### config.mk
export PLATFORM = asap7
export DESIGN_NAME = sig_frame_decoder
export DESIGN_NICKNAME = d
export VERILOG_FILES = /design/src/rtl/sig_frame_pkg.sv /design/src/rtl/strobe_edge_det.sv /design/src/rtl/sig_frame_decoder.sv
export SDC_FILE = /design/constraint.sdc
export NUM_CORES = 1
export LEC_CHECK = 0
export ABC_AREA = 1
export BUFFER_PORTS_ARGS = -buffer_cell BUFx4_ASAP7_75t_R
export CAP_MARGIN = 0
export CORE_MARGIN = 2.5
export CORE_UTILIZATION = 25
export CORNER = TC
export DETAILED_ROUTE_END_ITERATION = 6
export GPL_ROUTABILITY_DRIVEN = 0
export GPL_TIMING_DRIVEN = 1
export PLACE_DENSITY_LB_ADDON = 0.25
export SYNTH_ARGS = -nofsm -noshare
export SYNTH_HDL_FRONTEND = slang
export SYNTH_HIERARCHICAL = 1
export SYNTH_MINIMUM_KEEP_SIZE = 0
export SYNTH_SLANG_ARGS = --single-unit
### constraint.sdc
# times in ps, capacitances in fF
create_clock -name clk -period 750 [get_ports clk]
set_input_delay 37.5 -clock clk [delete_from_list [all_inputs] [get_ports clk]]
set_output_delay 37.5 -clock clk [all_outputs]
set_load 1 [all_outputs]
### src/rtl/sig_frame_pkg.sv
// Shared types and constants for the three-strobe frame decoder.
// Latency: n/a (package only).
// Backpressure: n/a (package only).
package sig_frame_pkg;

    localparam int NSIG = 3;

    typedef enum logic [1:0] {
        IDLE   = 2'd0,
        ACTIVE = 2'd1,
        REPORT = 2'd2
    } state_t;

    // All-ones value of a w-bit timestamp, meaning "edge not seen in this frame".
    // Callers truncate the result to their timestamp width.
    function automatic logic [31:0] ts_none(input int unsigned w);
        if (w >= 32) begin
            return 32'hFFFF_FFFF;
        end
        return (32'd1 << w) - 32'd1;
    endfunction

endpackage

### src/rtl/strobe_edge_det.sv
// Two-flop sampler for one idle-high strobe; reports sampled level and fall/rise pulses.
// Latency: fall/rise valid in the cycle after the posedge that first samples the new level.
// Backpressure: none (free-running).
//
// Ports: clk, rst (sync, active-high), sig (strobe in) -> level, fall, rise.
module strobe_edge_det (
    input  logic clk,
    input  logic rst,
    input  logic sig,
    output logic level,
    output logic fall,
    output logic rise
);

    logic       s_q, s_d;
    logic       p_q, p_d;
    // Arms edge detection only once p_q holds a genuine post-reset sample, so a
    // strobe already low when reset releases is not mistaken for a fresh fall.
    logic [1:0] arm_q, arm_d;

    always_comb begin
        s_d   = sig;
        p_d   = s_q;
        arm_d = {arm_q[0], 1'b1};
    end

    always_ff @(posedge clk) begin
        if (rst) begin
            s_q   <= 1'b1;
            p_q   <= 1'b1;
            arm_q <= 2'b00;
        end else begin
            s_q   <= s_d;
            p_q   <= p_d;
            arm_q <= arm_d;
        end
    end

    assign level = s_q;
    assign fall  = arm_q[1] & p_q & ~s_q;
    assign rise  = arm_q[1] & ~p_q & s_q;

endmodule

### src/rtl/sig_frame_decoder.sv
// Timestamps fall/rise edges of three idle-high strobes per frame, flags errors, emits one record per frame.
// Latency: frm_valid rises 2 posedges after the posedge sampling the completing rise (timeout: same path).
// Backpressure: record and all fields held while frm_valid & ~frm_ready; new edges ignored until accepted.
//
// Ports: clk, rst (sync, active-high), sig1..sig3 strobes, frm_ready in;
//        frm_valid, fall_ts/rise_ts (slice [i*TW +: TW] = sig(i+1)), err_dup, err_timeout, frame_cnt out.
module sig_frame_decoder
    import sig_frame_pkg::*;
#(
    parameter int TW      = 8,
    parameter int TIMEOUT = 63,
    parameter int CW      = 8
) (
    input  logic              clk,
    input  logic              rst,
    input  logic              sig1,
    input  logic              sig2,
    input  logic              sig3,
    input  logic              frm_ready,
    output logic              frm_valid,
    output logic [3*TW-1:0]   fall_ts,
    output logic [3*TW-1:0]   rise_ts,
    output logic              err_dup,
    output logic              err_timeout,
    output logic [CW-1:0]     frame_cnt
);

    localparam logic [TW-1:0] TS_NONE = TW'(ts_none(TW));
    localparam logic [TW-1:0] TIMER_LAST = TW'(TIMEOUT);

    logic [NSIG-1:0] sig_w;
    logic [NSIG-1:0] fall_w;
    logic [NSIG-1:0] rise_w;
    // Sampled levels are not needed: frame logic works purely on edges.
    logic [NSIG-1:0] unused_level;

    assign sig_w = {sig3, sig2, sig1};

    for (genvar g = 0; g < NSIG; g++) begin : g_det
        strobe_edge_det u_det (
            .clk   (clk),
            .rst   (rst),
            .sig   (sig_w[g]),
            .level (unused_level[g]),
            .fall  (fall_w[g]),
            .rise  (rise_w[g])
        );
    end

    state_t             state_q, state_d;
    logic [TW-1:0]      timer_q, timer_d;
    logic [NSIG-1:0]    fall_seen_q, fall_seen_d;
    logic [NSIG-1:0]    rise_seen_q, rise_seen_d;
    logic [3*TW-1:0]    fall_ts_q, fall_ts_d;
    logic [3*TW-1:0]    rise_ts_q, rise_ts_d;
    logic               err_dup_q, err_dup_d;
    logic               err_to_q, err_to_d;
    logic               frm_valid_q, frm_valid_d;
    logic [CW-1:0]      frame_cnt_q, frame_cnt_d;

    always_comb begin
        state_d     = state_q;
        timer_d     = timer_q;
        fall_seen_d = fall_seen_q;
        rise_seen_d = rise_seen_q;
        fall_ts_d   = fall_ts_q;
        rise_ts_d   = rise_ts_q;
        err_dup_d   = err_dup_q;
        err_to_d    = err_to_q;
        frm_valid_d = frm_valid_q;
        frame_cnt_d = frame_cnt_q;

        case (state_q)
            IDLE: begin
                timer_d     = '0;
                fall_seen_d = '0;
                rise_seen_d = '0;
                if (|fall_w) begin
                    state_d     = ACTIVE;
                    // The next cycle sees edges sampled one posedge after the first low.
                    timer_d     = TW'(1);
                    fall_seen_d = fall_w;
                    for (int i = 0; i < NSIG; i++) begin
                        fall_ts_d[i*TW +: TW] = fall_w[i] ? '0 : TS_NONE;
                        rise_ts_d[i*TW +: TW] = TS_NONE;
                    end
                end
            end

            ACTIVE: begin
                timer_d = timer_q + TW'(1);
                for (int i = 0; i < NSIG; i++) begin
                    if (fall_w[i]) begin
                        if (fall_seen_q[i]) begin
                            err_dup_d = 1'b1;
                        end else begin
                            fall_seen_d[i]        = 1'b1;
                            fall_ts_d[i*TW +: TW] = timer_q;
                        end
                    end
                    // Only the rise closing the first recorded pulse counts.
                    if (rise_w[i] && fall_seen_q[i] && !rise_seen_q[i]) begin
                        rise_seen_d[i]        = 1'b1;
                        rise_ts_d[i*TW +: TW] = timer_q;
                    end
                end
                // Completion is judged on this cycle's updates, so it beats a coincident timeout.
                if (&(fall_seen_d & rise_seen_d)) begin
                    state_d = REPORT;
                end else if (timer_q == TIMER_LAST) begin
                    state_d  = REPORT;
                    err_to_d = 1'b1;
                end
            end

            REPORT: begin
                if (!frm_valid_q) begin
                    frm_valid_d = 1'b1;
                end else if (frm_ready) begin
                    frm_valid_d = 1'b0;
                    state_d     = IDLE;
                    frame_cnt_d = frame_cnt_q + CW'(1);
                    err_dup_d   = 1'b0;
                    err_to_d    = 1'b0;
                end
            end

            default: begin
                state_d = IDLE;
            end
        endcase
    end

    always_ff @(posedge clk) begin
        if (rst) begin
            state_q     <= IDLE;
            timer_q     <= '0;
            fall_seen_q <= '0;
            rise_seen_q <= '0;
            fall_ts_q   <= '1;
            rise_ts_q   <= '1;
            err_dup_q   <= 1'b0;
            err_to_q    <= 1'b0;
            frm_valid_q <= 1'b0;
            frame_cnt_q <= '0;
        end else begin
            state_q     <= state_d;
            timer_q     <= timer_d;
            fall_seen_q <= fall_seen_d;
            rise_seen_q <= rise_seen_d;
            fall_ts_q   <= fall_ts_d;
            rise_ts_q   <= rise_ts_d;
            err_dup_q   <= err_dup_d;
            err_to_q    <= err_to_d;
            frm_valid_q <= frm_valid_d;
            frame_cnt_q <= frame_cnt_d;
        end
    end

    assign frm_valid   = frm_valid_q;
    assign fall_ts     = fall_ts_q;
    assign rise_ts     = rise_ts_q;
    assign err_dup     = err_dup_q;
    assign err_timeout = err_to_q;
    assign frame_cnt   = frame_cnt_q;

endmodule
### asap7_excerpts/config.mk
# From asap7/config.mk (excerpt)
# A value set with ?= is a default, which the design's own settings replace.
export DONT_USE_CELLS          = *x1p*_ASAP7* *xp*_ASAP7*
export DONT_USE_CELLS          += SDF* ICG*
export MIN_ROUTING_LAYER       ?= M2
export MIN_CLK_ROUTING_LAYER   ?= M4
export MAX_ROUTING_LAYER       ?= M7
### asap7_excerpts/tech.lef
# From asap7/lef/asap7_tech_1x_201209.lef (excerpt)
LAYER M2
  TYPE ROUTING ;
  DIRECTION HORIZONTAL ;
  WIDTH 0.018 ;
  PITCH 0.045 0.036 ;
END M2
LAYER M3
  TYPE ROUTING ;
  DIRECTION VERTICAL ;
  PITCH 0.036 ;
  WIDTH 0.018 ;
END M3
LAYER M4
  TYPE ROUTING ;
  DIRECTION HORIZONTAL ;
  PITCH 0.048 ;
  WIDTH 0.024 ;
END M4
LAYER M5
  TYPE ROUTING ;
  DIRECTION VERTICAL ;
  PITCH 0.048 ;
  WIDTH 0.024 ;
END M5
LAYER M6
  TYPE ROUTING ;
  DIRECTION HORIZONTAL ;
  PITCH 0.064 ;
  WIDTH 0.032 ;
END M6
LAYER M7
  TYPE ROUTING ;
  DIRECTION VERTICAL ;
  PITCH 0.064 ;
  WIDTH 0.032 ;
  TYPE ROUTING ;
  DIRECTION VERTICAL ;
END M7
# From asap7/lef/asap7sc7p5t_28_R_1x_220121a.lef (excerpt)
SITE asap7sc7p5t
  CLASS CORE ;
  SIZE 0.054 BY 0.270 ;
END asap7sc7p5t
### asap7_excerpts/setRC.tcl
# From asap7/setRC.tcl (excerpt)
# kohm/um and fF/um, for estimates until the routed wires are extracted.
set_layer_rc -layer M2 -resistance 4.62311E-02 -capacitance 1.84542E-01
set_layer_rc -layer M3 -resistance 3.63251E-02 -capacitance 1.53955E-01
set_layer_rc -layer M4 -resistance 2.03083E-02 -capacitance 1.89434E-01
set_layer_rc -layer M5 -resistance 1.93005E-02 -capacitance 1.71593E-01
set_layer_rc -layer M6 -resistance 1.18619E-02 -capacitance 1.76146E-01
set_layer_rc -layer M7 -resistance 1.25311E-02 -capacitance 1.47030E-01
set_wire_rc -signal -resistance 3.23151E-02 -capacitance 1.73323E-01
set_wire_rc -clock -resistance 5.13971E-02 -capacitance 1.44549E-01
### asap7_excerpts/cells.lib
/* Excerpt of the cell library that the flow read, with its values unchanged. Cells: for some kinds
   of gate, the type with the most instances after synthesis of run 1. Some cells of the worst setup
   path after synthesis of run 1 are included. Delay tables are given for some arcs of that path,
   cut to the rows and columns near its slews and loads. Where several tables fit an arc's edges,
   the slowest sets its delay; tables that set no delay on this path are left out. Units and nominal
   conditions, the same in each file, are given once. Other cells, attributes and tables are
   omitted. */
/* asap7/lib/NLDM/asap7sc7p5t_AO_RVT_TT_nldm_211120.lib.gz */
library (asap7sc7p5t_AO_RVT_TT_nldm_211120) {
  delay_model : table_lookup;
  capacitive_load_unit (1,ff);
  leakage_power_unit : "1pW";
  time_unit : "1ps";
  voltage_unit : "1V";
  input_threshold_pct_fall : 50;
  input_threshold_pct_rise : 50;
  nom_temperature : 25;
  nom_voltage : 0.7;
  output_threshold_pct_fall : 50;
  output_threshold_pct_rise : 50;
  slew_lower_threshold_pct_fall : 10;
  slew_lower_threshold_pct_rise : 10;
  slew_upper_threshold_pct_fall : 90;
  slew_upper_threshold_pct_rise : 90;
  operating_conditions (PVT_0P7V_25C) {
    process : 1;
    temperature : 25;
    voltage : 0.7;
  }
  lu_table_template (delay_template_7x7_x1) {
    variable_1 : input_net_transition;
    variable_2 : total_output_net_capacitance;
  }
  cell (AO21x1_ASAP7_75t_R) {
    area : 0.08748;
    leakage_power () {
      value : 121.333;
    }
    pin (Y) {
      direction : output;
      function : "(A1 * A2) + (B)";
    }
    pin (A1) {
      direction : input;
      capacitance : 0.556025;
      rise_capacitance : 0.556025;
      fall_capacitance : 0.547479;
    }
    pin (A2) {
      direction : input;
      capacitance : 0.57002;
      rise_capacitance : 0.57002;
      fall_capacitance : 0.56961;
    }
    pin (B) {
      direction : input;
      capacitance : 0.570737;
      rise_capacitance : 0.56451;
      fall_capacitance : 0.570737;
    }
  }
  cell (AO21x2_ASAP7_75t_R) {
    area : 0.10206;
    pin (Y) {
      direction : output;
      function : "(A1 * A2) + (B)";
      timing () {
        related_pin : "B";
        timing_sense : positive_unate;
        timing_type : combinational;
        when : "(!A1 * A2)";
        cell_rise (delay_template_7x7_x1) {
          index_1 ("20, 40");
          index_2 ("1.44, 2.88");
          values ( \
            "20.6927, 23.9607", \
            "25.7721, 29.0122" \
          );
        }
      }
    }
    pin (A1) {
      direction : input;
      capacitance : 0.556339;
      rise_capacitance : 0.556339;
      fall_capacitance : 0.548766;
    }
    pin (A2) {
      direction : input;
      capacitance : 0.5718;
      rise_capacitance : 0.5718;
      fall_capacitance : 0.571398;
    }
    pin (B) {
      direction : input;
      capacitance : 0.572446;
      rise_capacitance : 0.565206;
      fall_capacitance : 0.572446;
    }
  }
}
/* asap7/lib/NLDM/asap7sc7p5t_INVBUF_RVT_TT_nldm_220122.lib.gz */
library (asap7sc7p5t_INVBUF_RVT_TT_nldm_211120) {
  lu_table_template (delay_template_7x7_x1) {
    variable_1 : input_net_transition;
    variable_2 : total_output_net_capacitance;
  }
  cell (BUFx6f_ASAP7_75t_R) {
    area : 0.1458;
    pin (Y) {
      direction : output;
      function : "A";
      timing () {
        related_pin : "A";
        timing_sense : positive_unate;
        timing_type : combinational;
        cell_fall (delay_template_7x7_x1) {
          index_1 ("20, 40");
          index_2 ("2.88, 5.76");
          values ( \
            "21.2604, 23.4789", \
            "27.2737, 29.6023" \
          );
        }
      }
    }
    pin (A) {
      direction : input;
      capacitance : 1.20287;
      rise_capacitance : 1.20169;
      fall_capacitance : 1.20287;
    }
  }
  cell (INVx1_ASAP7_75t_R) {
    area : 0.04374;
    leakage_power () {
      value : 51.1588;
    }
    pin (Y) {
      direction : output;
      function : "!A";
    }
    pin (A) {
      direction : input;
      capacitance : 0.619928;
      rise_capacitance : 0.619928;
      fall_capacitance : 0.619647;
    }
  }
  cell (INVx4_ASAP7_75t_R) {
    area : 0.08748;
    pin (Y) {
      direction : output;
      function : "!A";
      timing () {
        related_pin : "A";
        timing_sense : negative_unate;
        timing_type : combinational;
        cell_fall (delay_template_7x7_x1) {
          index_1 ("40, 80");
          index_2 ("2.88, 5.76");
          values ( \
            "12.6876, 17.405", \
            "16.5167, 23.0462" \
          );
        }
      }
    }
    pin (A) {
      direction : input;
      capacitance : 2.33645;
      rise_capacitance : 2.3361;
      fall_capacitance : 2.33645;
    }
  }
}
/* asap7/lib/NLDM/asap7sc7p5t_SEQ_RVT_TT_nldm_220123.lib */
library (asap7sc7p5t_SEQ_RVT_TT_nldm_220123) {
  lu_table_template (delay_template_7x7) {
    variable_1 : input_net_transition;
    variable_2 : total_output_net_capacitance;
  }
  cell (DFFHQNx1_ASAP7_75t_R) {
    area : 0.2916;
    leakage_power () {
      value : 229.737;
    }
    pin (QN) {
      direction : output;
      function : "IQN";
      timing () {
        related_pin : "CLK";
        timing_sense : non_unate;
        timing_type : rising_edge;
        cell_rise (delay_template_7x7) {
          index_1 ("5, 10");
          index_2 ("2.88, 5.76");
          values ( \
            "59.6949, 73.0025", \
            "61.4278, 74.7336" \
          );
        }
      }
    }
    pin (CLK) {
      direction : input;
      capacitance : 0.474736;
      rise_capacitance : 0.474467;
      fall_capacitance : 0.474736;
    }
    pin (D) {
      direction : input;
      capacitance : 0.558822;
      rise_capacitance : 0.558822;
      fall_capacitance : 0.555706;
    }
    ff (IQN,IQNN) {
      clocked_on : "CLK";
      next_state : "!D";
    }
  }
}
/* asap7/lib/NLDM/asap7sc7p5t_SIMPLE_RVT_TT_nldm_211120.lib.gz */
library (asap7sc7p5t_SIMPLE_RVT_TT_nldm_211120) {
  lu_table_template (delay_template_7x7_x1) {
    variable_1 : input_net_transition;
    variable_2 : total_output_net_capacitance;
  }
  cell (NAND2x1_ASAP7_75t_R) {
    area : 0.08748;
    leakage_power () {
      value : 91.2355;
    }
    pin (Y) {
      direction : output;
      function : "(!A) + (!B)";
      timing () {
        related_pin : "B";
        timing_sense : negative_unate;
        timing_type : combinational;
        cell_rise (delay_template_7x7_x1) {
          index_1 ("10, 20");
          index_2 ("0.72, 1.44");
          values ( \
            "10.162, 13.1686", \
            "13.3084, 16.7799" \
          );
        }
      }
    }
    pin (A) {
      direction : input;
      capacitance : 0.990183;
      rise_capacitance : 0.990183;
      fall_capacitance : 0.953971;
    }
    pin (B) {
      direction : input;
      capacitance : 0.990331;
      rise_capacitance : 0.988843;
      fall_capacitance : 0.990331;
    }
  }
  cell (NOR2x2_ASAP7_75t_R) {
    area : 0.1458;
    pin (Y) {
      direction : output;
      function : "(!A * !B)";
      timing () {
        related_pin : "A";
        timing_sense : negative_unate;
        timing_type : combinational;
        cell_fall (delay_template_7x7_x1) {
          index_1 ("40, 80");
          index_2 ("2.88, 5.76");
          values ( \
            "21.9103, 27.9938", \
            "29.2631, 37.7358" \
          );
        }
      }
    }
    pin (A) {
      direction : input;
      capacitance : 1.93079;
      rise_capacitance : 1.86264;
      fall_capacitance : 1.93079;
    }
    pin (B) {
      direction : input;
      capacitance : 2.05083;
      rise_capacitance : 2.05083;
      fall_capacitance : 2.04352;
    }
  }
  cell (NOR3x1_ASAP7_75t_R) {
    area : 0.16038;
    pin (Y) {
      direction : output;
      function : "(!A * !B * !C)";
      timing () {
        related_pin : "A";
        timing_sense : negative_unate;
        timing_type : combinational;
        cell_fall (delay_template_7x7_x1) {
          index_1 ("10, 20, 40");
          index_2 ("1.44, 2.88, 5.76");
          values ( \
            "12.7289, 17.6523, 27.2404", \
            "16.1143, 21.1043, 30.5789", \
            "21.0426, 27.5127, 37.5618" \
          );
        }
      }
    }
    pin (A) {
      direction : input;
      capacitance : 1.31584;
      rise_capacitance : 1.31584;
      fall_capacitance : 1.31276;
    }
    pin (B) {
      direction : input;
      capacitance : 1.27821;
      rise_capacitance : 1.22697;
      fall_capacitance : 1.27821;
    }
    pin (C) {
      direction : input;
      capacitance : 1.2352;
      rise_capacitance : 1.17855;
      fall_capacitance : 1.2352;
    }
  }
}
# [Word level (Yosys, flattened, before mapping)]
# Cells that the tools add are included.
[totals] out_inout_bits=59 in_bits=6 register_bits=87 wordCells=145
[op_classes] n_eq_ne=18 add_sub_neg=2 n_reduce_logical=24 muxes=56 bitwise=19
[ops] cell="two-way mux 8 bit" count=12
[ops] cell="one-hot mux 24 bit (2 select lines)" count=2
[ops] cell="two-way mux 24 bit" count=2
[ops] cell="two-way mux 1 bit" count=28
[ops] cell="inequality test 2 bit, second input constant" count=11
[ops] cell="AND reduction 3 bit" count=6
[ops] cell="adder 8 x 1 -> 8 bit, second input constant" count=2
[ops] cell="one-hot mux 8 bit (2 select lines)" count=1
[ops] cell="AND reduction 4 bit" count=4
[ops] cell="AND 1 bit" count=12
[ops] cell="one-hot mux 3 bit (2 select lines)" count=2
[ops] cell="two-way mux 2 bit" count=5
[ops] cell="== test 8 x 6 -> 1 bit, second input constant" count=1
[ops] cell="logical AND 1 bit" count=6
[ops] cell="inequality test 2 x 1 -> 1 bit, second input constant" count=3
[ops] cell="NOT 1 bit" count=6
[ops] cell="one-hot mux 2 bit (3 select lines)" count=1
[ops] cell="AND reduction 5 bit" count=1
[ops] cell="one-hot mux 1 bit (2 select lines)" count=2
[ops] cell="nonzero test 2 bit" count=2
[ops] cell="AND 3 bit" count=1
[ops] cell="zero test 1 bit" count=3
[ops] cell="two-way mux 3 bit" count=1
[ops] cell="inequality test 3 bit, second input constant" count=1
[ops] cell="4 further kinds" count=4

# [Logic depth before layout (Yosys ltp)]
# Gate-level depths: netlist of run 1.
[depth] ltp_word=11 depth_mapped=10 mapped_depth_nobuf=8

# [By module]
# Netlist of run 1, hierarchy kept.
[by_module_without_submodules] mod="sig_frame_decoder" area_per_inst_um2=52.532 cells_per_inst=439 seq_area_each_um2=21.870 n_inst=1
[by_module_without_submodules] mod="strobe_edge_det" area_per_inst_um2=2.129 cells_per_inst=12 seq_area_each_um2=1.166 n_inst=3

# [Least setup slack after synthesis of run 1]
# OpenSTA, ideal clock, no wires.
[synth_timing] kind="register -> register" start="register g_det[1].u_det.s_q" end="register fall_ts_q[0], in the netlist fall_ts[0]" period_less_slack_ps=287.6 setup_time_ps=17.1 required_ps=732.9 slack_ps=462.4 t_arrival_ps=270.6 n_path_buf=2 path_stages_with_launch=11 path_cell_list="DFFHQNx1 -> INVx4 -> NOR3x2 -> BUFx6f -> NOR3x1 -> NOR2x2 -> NOR2x2 -> BUFx6f -> AO21x1 -> NAND2x1 -> AO21x2"
[synth_between] elab_chain_cells=5
[synth_lines] element="start: declaration" line_no="strobe_edge_det.sv:15" rtl="logic s_q, s_d;"
[synth_lines] element="start signal: assignment" line_no="strobe_edge_det.sv:29" rtl="s_q <= 1'b1;"
[synth_lines] element="start signal: assignment" line_no="strobe_edge_det.sv:33" rtl="s_q <= s_d;"
[synth_lines] element="NOT 1 bit" line_no="strobe_edge_det.sv:40" rtl="assign fall = arm_q[1] & p_q & ~s_q;"
[synth_lines] element="AND 1 bit" line_no="strobe_edge_det.sv:40"
[synth_lines] element="net fall_w[1]" line_no="sig_frame_decoder.sv:32" rtl="logic [NSIG-1:0] fall_w;"
[synth_lines] element="OR reduction 3 bit" line_no="sig_frame_decoder.sv:78" rtl="if (|fall_w) begin"
[synth_lines] element="inequality test 2 bit (no source line)"
[synth_lines] element="AND reduction 4 bit (no source line)"
[synth_lines] element="end signal: assignment" line_no="sig_frame_decoder.sv:151" rtl="fall_ts_q <= fall_ts_d;"
[synth_lines] element="end: declaration" line_no="sig_frame_decoder.sv:54" rtl="logic [3*TW-1:0] fall_ts_q, fall_ts_d;"
# The timed path passes the listed nets, and every way through them passes these cells.
# A chain may end at the register's enable or synchronous reset.

# [Worst setup path in the final report of run 1]
[layout_timing] start="register state_q[1]" end="register rise_ts_q[19], in the netlist rise_ts[19]"
[layout_between] elab_chain_cells=3 elab_cells_between_ends=7 classes_between="eq/ne (3); mux (1); reduce/logical (3)"
[layout_lines] element="start: declaration" line_no="sig_frame_decoder.sv:50" rtl="state_t state_q, state_d;"
[layout_lines] element="start signal: assignment" line_no="sig_frame_decoder.sv:147" rtl="state_q <= state_d;"
[layout_lines] element="== test 2 x 1 -> 1 bit or zero test 2 bit (tied branches)" line_no="sig_frame_decoder.sv:73" rtl="case (state_q)"
[layout_lines] element="inequality test 2 bit (no source line) or nonzero test 2 bit (tied branches)"
[layout_lines] element="AND reduction 3 bit (no source line)"
[layout_lines] element="end signal: assignment" line_no="sig_frame_decoder.sv:152" rtl="rise_ts_q <= rise_ts_d;"
[layout_lines] element="end: declaration" line_no="sig_frame_decoder.sv:55" rtl="logic [3*TW-1:0] rise_ts_q, rise_ts_d;"
# Parallel ways exist; a longest one is shown, timed or not.

# [The excerpt's cells in the synthesized netlist of run 1]
[synth_cells_by_type] lib_cell="AO21x1" count=95 area_um2=8.311
[synth_cells_by_type] lib_cell="INVx1" count=92 area_um2=4.024
[synth_cells_by_type] lib_cell="DFFHQNx1" count=87 area_um2=25.369
[synth_cells_by_type] lib_cell="NAND2x1" count=35 area_um2=3.062
[synth_cells_by_type] lib_cell="INVx4" count=7 area_um2=0.612
[synth_cells_by_type] lib_cell="NOR3x1" count=5 area_um2=0.802
[synth_cells_by_type] lib_cell="NOR2x2" count=5 area_um2=0.729
[synth_cells_by_type] lib_cell="AO21x2" count=4 area_um2=0.408
[synth_cells_by_type] lib_cell="BUFx6f" count=2 area_um2=0.292
[synth_cells_by_type] lib_cell="other types (22)" count=143 area_um2=15.309
[synth_cells_by_type] lib_cell="total" count=475 area_um2=58.918

# [Cell delays on the worst setup path before layout of run 1]
# OpenSTA, ideal clock, no wires.
[synth_path_start] kind="register -> register" launch_clk_at_ps=0.0
[synth_path_arcs] lib_cell="DFFHQNx1" pins="CLK to QN" edge_in_out="rise to rise" input_transition_ps=0.0 fanout=3 load_cap_fF=4.50 arc_delay_ps=65.5
[synth_path_arcs] lib_cell="INVx4" pins="A to Y" edge_in_out="rise to fall" input_transition_ps=50.5 fanout=1 load_cap_fF=2.66 arc_delay_ps=13.3
[synth_path_arcs] lib_cell="NOR3x2" pins="A to Y" edge_in_out="fall to rise" input_transition_ps=14.9 fanout=1 load_cap_fF=1.20 arc_delay_ps=11.5
[synth_path_arcs] lib_cell="BUFx6f" pins="A to Y" edge_in_out="rise to rise" input_transition_ps=18.7 fanout=6 load_cap_fF=5.22 arc_delay_ps=21.3
[synth_path_arcs] lib_cell="NOR3x1" pins="A to Y" edge_in_out="rise to fall" input_transition_ps=12.1 fanout=2 load_cap_fF=2.66 arc_delay_ps=17.6
[synth_path_arcs] lib_cell="NOR2x2" pins="B to Y" edge_in_out="fall to rise" input_transition_ps=31.7 fanout=8 load_cap_fF=10.19 arc_delay_ps=34.3
[synth_path_arcs] lib_cell="NOR2x2" pins="A to Y" edge_in_out="rise to fall" input_transition_ps=51.1 fanout=7 load_cap_fF=4.63 arc_delay_ps=28.0
[synth_path_arcs] lib_cell="BUFx6f" pins="A to Y" edge_in_out="fall to fall" input_transition_ps=29.9 fanout=10 load_cap_fF=5.70 arc_delay_ps=26.5
[synth_path_arcs] lib_cell="AO21x1" pins="B to Y" edge_in_out="fall to fall" input_transition_ps=11.8 fanout=1 load_cap_fF=0.99 arc_delay_ps=23.7
[synth_path_arcs] lib_cell="NAND2x1" pins="B to Y" edge_in_out="fall to rise" input_transition_ps=12.2 fanout=1 load_cap_fF=0.57 arc_delay_ps=10.2
[synth_path_arcs] lib_cell="AO21x2" pins="B to Y" edge_in_out="rise to rise" input_transition_ps=20.6 fanout=1 load_cap_fF=0.56 arc_delay_ps=18.8
[synth_path_end] t_arrival_ps=270.6 required_ps=732.9 slack_ps=462.4

==> impl_metrics.py, run 1 <==
metrics = {
    "outcome": {
        "outcome": "finished clean",
    },
    "power_and_ir_drop": {
        "combPwrFrac_pct": 16.0,
        "seqPwrFrac_pct": 50.3,
        "clkPwrFrac_pct": 33.8,
        "p_sw_uw": 80.25,
        "vdd.ir_drop.worst_uv": 913.2,
        "leakage_uw": 0.06504,
        "cell_internal_pwr_uw": 218.6,
        "p_sw_share_pct": 26.85,
        "pwr_density_cell_nw_per_um2": 4317,
    },
    "global_route": {
        "grt_max_degree": 46,
        "grt_use_total_pct": 3.779,
        "grt_pass1_wl_microns": 1984,
        "globalRoute.totalOverflow": 0,
        "grt_pass1_vias": 3719,
    },
    "worst_setup_path": {
        "crit_arrival_ps": 447,
        "endpoint_kind": "register",
        "crit_path_end": "rise_ts[19]",
        "worstRegToRegCells": 5,
        "crit_start": "state_q[1]",
        "crit_path_max_fanout": 26,
        "regToRegStartpoint": "state_q[1]",
        "worst_ep_required_time_ps": 803,
        "crit_slowest_cell": "DFFHQNx1",
        "r2r-end": "rise_ts[19]",
        "ff2ff_setup_slack_ps": 356,
        "crit_type": "reg -> reg",
        "crit_chain": "INVx4, NOR2x2, AOI21x1, INVx1, AO21x1",
        "critPathLaunchType": "register",
        "cpPeakStageDelay_ps": 137,
    },
    "clock_network": {
        "path_clk_slew_ps": 28,
        "htree_num_levels": 3,
        "cts_buffer_depth": 2,
        "cts-root-buf": "BUFx4",
        "post-cts-setup-buffers": 0,
        "clock_sinks": 87,
        "worstSkewPairLatency_ps": 67,
        "cts_made_buffers": 9,
        "ctsResizeCount": 0,
        "cts_tree": "built",
        "cts_hold_buf": 0,
    },
    "placed_design": {
        "numPortBuffers": 64,
        "hpwlAfterDp_microns": 977.2,
    },
    "flow_run": {
        "max_cap_violations": 0,
    },
    "routing": {
        "wire_per_inst_microns": 1.975,
        "vias": 3926,
        "routed_wl_microns": 1278,
        "detailedRoute.firstPassIterationCount": 4,
        "drc": 0,
        "antenna_left": 0,
        "via_per_inst": 6.068,
        "drtIter0Drc": 120,
    },
    "yosys": {
        "ys_top_cells_by_area": "DFFHQNx1 (43%), AO21x1 (14%), INVx1 (6.8%), NAND2x1 (5.2%), AND3x1 (3.6%)",
        "yosysTopAreaCell": "DFFHQNx1",
        "ys_ff_latch": 87,
        "synth_top_flop_cell": "DFFHQNx1",
        "synth_commonest_cells": "AO21x1 (95), INVx1 (92), DFFHQNx1 (87)",
        "syn_area_per_cell_sq_um": 0.1240,
        "yosys_warnings": 35,
        "synth_nets": 481,
        "synth_area_sq_um": 58.92,
        "synth-seq-area-share_pct": 43.06,
        "syn_inst": 475,
        "synth.most_common_cell": "AO21x1",
        "synth_cell_type_count": 31,
        "synth_top_cell_area_share_pct": 43.06,
        "async_flop_share_pct": 0,
    },
    "timing": {
        "setup_viol_count_final": 0,
        "slew_headroom_pct": 35.39,
        "fin_skew_ps": 5.115,
        "tightest_slew_ps": 206.7,
        "fin_setup_tns_ps": 0,
        "max_freq_mhz": 2539,
        "fin_crit_ps": 393.9,
        "min_period_over_period_pct": 52.52,
        "final_hold_viol_count": 0,
        "rsz0062_at_grt": "no",
        "drv_slew": 0,
    },
    "finish": {
        "n_antenna_cell": 0,
        "drive_gt1_share_pct": 23.18,
        "nets": 536,
        "area_growth_pct": 17.52,
        "fin_util_pct": 29.97,
    },
    "die": {
        "core_sq_um": 231.1,
        "ios": 65,
        "row_count": 56,
        "die-width_microns": 20.35,
        "die_area_sq_um": 414.2,
        "die_y_microns": 20.35,
        "start_util_pct": 25.50,
    },
    "min_path": {
        "hp-class": "in -> reg",
    },
}
==> stage by stage <==
step | setup slack [ps] | total power (uW) | instances | cell area [sq um] | hold slack [ps]
3_3_place_gp | 362.0 | 204.3 | 631 | 66.86 | 48.99
3_5_place_dp | 353.2 | 204.8 | 631 | 66.86 | 49.15
5_1_grt | 335.1 | 309.7 | 647 | 69.24 | 0.8025
4_1_cts | 353.8 | 303.1 | 647 | 69.24 | 3.268
6_report | 356.1 | 298.9 | 647 | 69.24 | 7.217
2_1_floorplan | 462.4 | 190.7 | 475 | 58.92 | 30.01
==> power by group through the flow <==
stage                     Combinational [uW]  Sequential (uW)  Clock, uW
after floorplan                         35.2              156          0
after global placement                  48.2              156          0
after detailed placement                48.6              156          0
after CTS                               48.8              150        104
after global routing                    51.0              151        108
final                                   47.7              150        101
==> layout by cell type, fill, tap and decap left out, types with 4 or more instances in the layout <==
master    netlist  layout
NOR3x1          5       5
BUFx4           0      73
DFFHQNx1       87      87
OAI21x1        16      16
OR3x1          10      10
INVx4           7       7
INVx2           3       4
AND2x2          4       4
AOI21x1        15      15
AO21x2          4       4
NAND2x1        35      35
OA21x2          6       6
NAND3x1         5       5
NOR2x2          5       5
INVx1          92      91
OA211x2         4       4
NOR2x1         19      19
AO21x1         95      95
AND3x1         24      24
==> layout make-up <==
class | count | area, sq um
Clock buffer | 13 | 1.837
Clock inverter | 3 | 0.5395
Fill cell | 1077 | 161.8
Inverter | 102 | 4.826
Multi-Input combinational cell | 266 | 26.87
Sequential cell | 87 | 25.37
Tap cell | 112 | 3.266
Timing Repair Buffer | 64 | 6.532
==> flip-flops by register name (all words and copies together) (netlist names) <==
signal	flops
rise_seen_q	3
err_timeout	1
fall_seen_q	3
state_q	2
g_det.u_det/p_q	3
g_det.u_det/arm_q	6
g_det.u_det/level	3
frame_cnt	8
fall_ts	24
err_dup	1
frm_valid	1
rise_ts	24
timer_q	8
==> metal layers <==
layer	track usage, %	vias to the layer above	routed length [microns]	share of wire (%)
M7	0	-	0	0
M6	0	0	0	0
M5	1.466	0	67	5.2
M4	1.815	49	98	7.7
M3	7.096	158	576	45
M2	8.154	2091	535	42
M1	-	1628	-	-
==> critical path, delay by kind of cell (launching register included) <==
kind,cells,cell delay (ps)
buf+inv,2,76
flops,1,137
simple gates,1,65
compound gates,2,95
==> kinds of logic (layout without fill, tap and decap cells) <==
| logic type | count (synthesis) | in the layout | synth area share, % |
|---|---|---|---|
| XOR/XNOR | 2 | 2 | 0.5444 |
| AO/OA/AOI/OAI | 146 | 146 | 24.15 |
| AND/OR/NAND/NOR | 118 | 118 | 20.91 |
| flip-flops | 87 | 87 | 43.06 |
| buffers and inverters | 122 | 182 | 11.33 |
==> how the worst min path moves through the flow <==
stage	from	end	slack [ps]	cells after the start
final	sig2	g_det[1].u_det/level	7	2
after global routing	sig2	g_det[1].u_det/level	0.8	2
after global placement	g_det[0].u_det/arm_q[0]	g_det[0].u_det/arm_q[1]	49	1
after floorplan	rst	g_det[0].u_det/arm_q[0]	30	1
after detailed placement	g_det[2].u_det/arm_q[0]	g_det[2].u_det/arm_q[1]	49	1
after CTS	sig2	g_det[1].u_det/level	3	2
Note: power is estimated with default switching activity, not from simulation.
==> inputs of run 2 (changes only) <==
==> constraint.sdc (replaced) <==
# times in ps, capacitances in fF
create_clock -name clk -period 370 [get_ports clk]
set_input_delay 18.5 -clock clk [delete_from_list [all_inputs] [get_ports clk]]
set_output_delay 18.5 -clock clk [all_outputs]
set_load 1 [all_outputs]
==> run 2 against run 1 <==
Count of clock-buffer cells in the layout shrank 2; non-clock buffer count grew 10; design area increased by 1.3%; critical endpoint is now rise_ts[22]; largest cell class unchanged; largest power group unchanged.
==> impl_metrics.py, run 2 (same netlist as run 1, synthesis figures left out) <==
metrics = {
    "outcome": {
        "outcome": "finished clean",
    },
    "timing": {
        "fin_skew_ps": 5.112,
        "final_hold_viol_count": 0,
        "setup_viol_count_final": 0,
        "rsz0062_at_grt": "no",
        "tightest_slew_ps": 141.7,
        "fin_setup_tns_ps": 0,
        "drv_slew": 0,
        "fin_crit_ps": 299.8,
        "slew_headroom_pct": 55.71,
        "max_freq_mhz": 3335,
        "min_period_over_period_pct": 81.03,
    },
    "global_route": {
        "grt_max_degree": 45,
        "grt_pass1_vias": 3788,
        "grt_pass1_wl_microns": 1965,
        "grt_use_total_pct": 3.764,
        "globalRoute.totalOverflow": 0,
    },
    "finish": {
        "layout_common_cells": "AO21x1 (95), INVx1 (91), DFFHQNx1 (87)",
        "area_growth_pct": 19.08,
        "drive_gt1_share_pct": 24.59,
        "n_antenna_cell": 0,
        "nets": 546,
        "layout_commonest_cell": "AO21x1",
    },
    "die": {
        "ios": 65,
        "die-width_microns": 20.35,
        "die_area_sq_um": 414.2,
        "row_count": 56,
        "start_util_pct": 25.50,
        "core_sq_um": 231.1,
        "die_y_microns": 20.35,
    },
    "min_path": {
        "hp-class": "in -> reg",
    },
    "power_and_ir_drop": {
        "vdd.ir_drop.worst_uv": 2967,
        "leakage_uw": 0.06586,
        "pwr_density_cell_nw_per_um2": 8594,
        "total_power_uw": 603.0,
    },
    "worst_setup_path": {
        "crit_path_max_fanout": 13,
        "critPathLaunchType": "register",
        "worst_ep_required_time_ps": 437,
        "endpoint_kind": "register",
        "crit_arrival_ps": 367,
        "crit_type": "reg -> reg",
    },
    "routing": {
        "drc": 0,
        "m2_length_microns": 519,
        "via_per_inst": 5.927,
        "wl_m4_microns": 93,
        "drtIter0Drc": 76,
        "wire_per_inst_microns": 1.909,
        "routed_wl_microns": 1254,
        "detailedRoute.firstPassIterationCount": 4,
        "antenna_left": 0,
        "vias": 3894,
        "wl_m3_microns": 594,
    },
    "clock_network": {
        "cts-root-buf": "BUFx4",
        "path_clk_slew_ps": 28,
        "cts_buffer_depth": 2,
        "worstSkewPairLatency_ps": 68,
        "cts_tree": "built",
        "cts_made_buffers": 9,
        "htree_num_levels": 3,
        "clock_sinks": 87,
    },
    "placed_design": {
        "numPortBuffers": 64,
        "hpwlAfterDp_microns": 985.2,
    },
    "flow_run": {
        "max_cap_violations": 0,
    },
}
[run 2: critical path, cell delays in order, from the launching register on]
cell and delay, ps:
DFFHQNx1 74, INVx4 16, NOR3x2 21, NOR3x1 26, NOR2x2 34, AOI21x1 61
INVx1 36, AO21x1 29
[run 2: power by group]
part           internal [uW]  switching [uW]  leakage, uW
registers                296            7.21       0.0190
clock network           91.1             109      0.00275
logic                   46.1            52.9       0.0441
[run 2: worst paths after layout]
path / endpoint / from / slack (ps) / cells past startpoint
hold reg to reg: g_det[1].u_det/arm_q[1] / g_det[1].u_det/arm_q[0] / 49 / 1
setup reg to reg: rise_ts[22] / g_det[1].u_det/level / 70 / 7
hold / removal: g_det[0].u_det/level / sig1 / 6 / 3
setup / recovery: rise_ts[22] / g_det[1].u_det/level / 70 / 7
[run 2: routing by layer]
layer / global-route usage [%] / part of all wire (%)
M7: 0 / 0
M6: 0 / 0
M5: 1.119 / 3.7
M4: 1.899 / 7.4
M3: 7.354 / 47
M2: 8.005 / 41
[run 2: final cells by class]
cell class                      count  area (sq um)
Inverter                          102         4.826
Multi-Input combinational cell    266         26.87
Fill cell                        1087         160.9
Clock buffer                       11         1.560
Clock inverter                      5        0.9477
Sequential cell                    87         25.37
Tap cell                          112         3.266
Timing Repair Buffer               74         7.319
[run 2: stage by stage]
stage / hold slack (ps) / cell area, sq um / instances / util, % / setup slack, ps
after CTS: 1.679 / 70.01 / 655 / 30.30 / 68.94
final: 6.171 / 70.16 / 657 / 30.36 / 70.18
after detailed placement: 49.21 / 67.21 / 635 / 29.09 / 68.56
after floorplan: 11.01 / 58.92 / 475 / - / 82.35
after global placement: 49.10 / 67.21 / 635 / 29.09 / 73.88
after global routing: 0.5363 / 70.16 / 657 / 30.36 / 52.48
[run 2: repair_timing]
action,CTS,global route
hold buffers,4,2
endpoints found under the hold margin,4,2
resized for setup,0,0
setup buffers,0,0
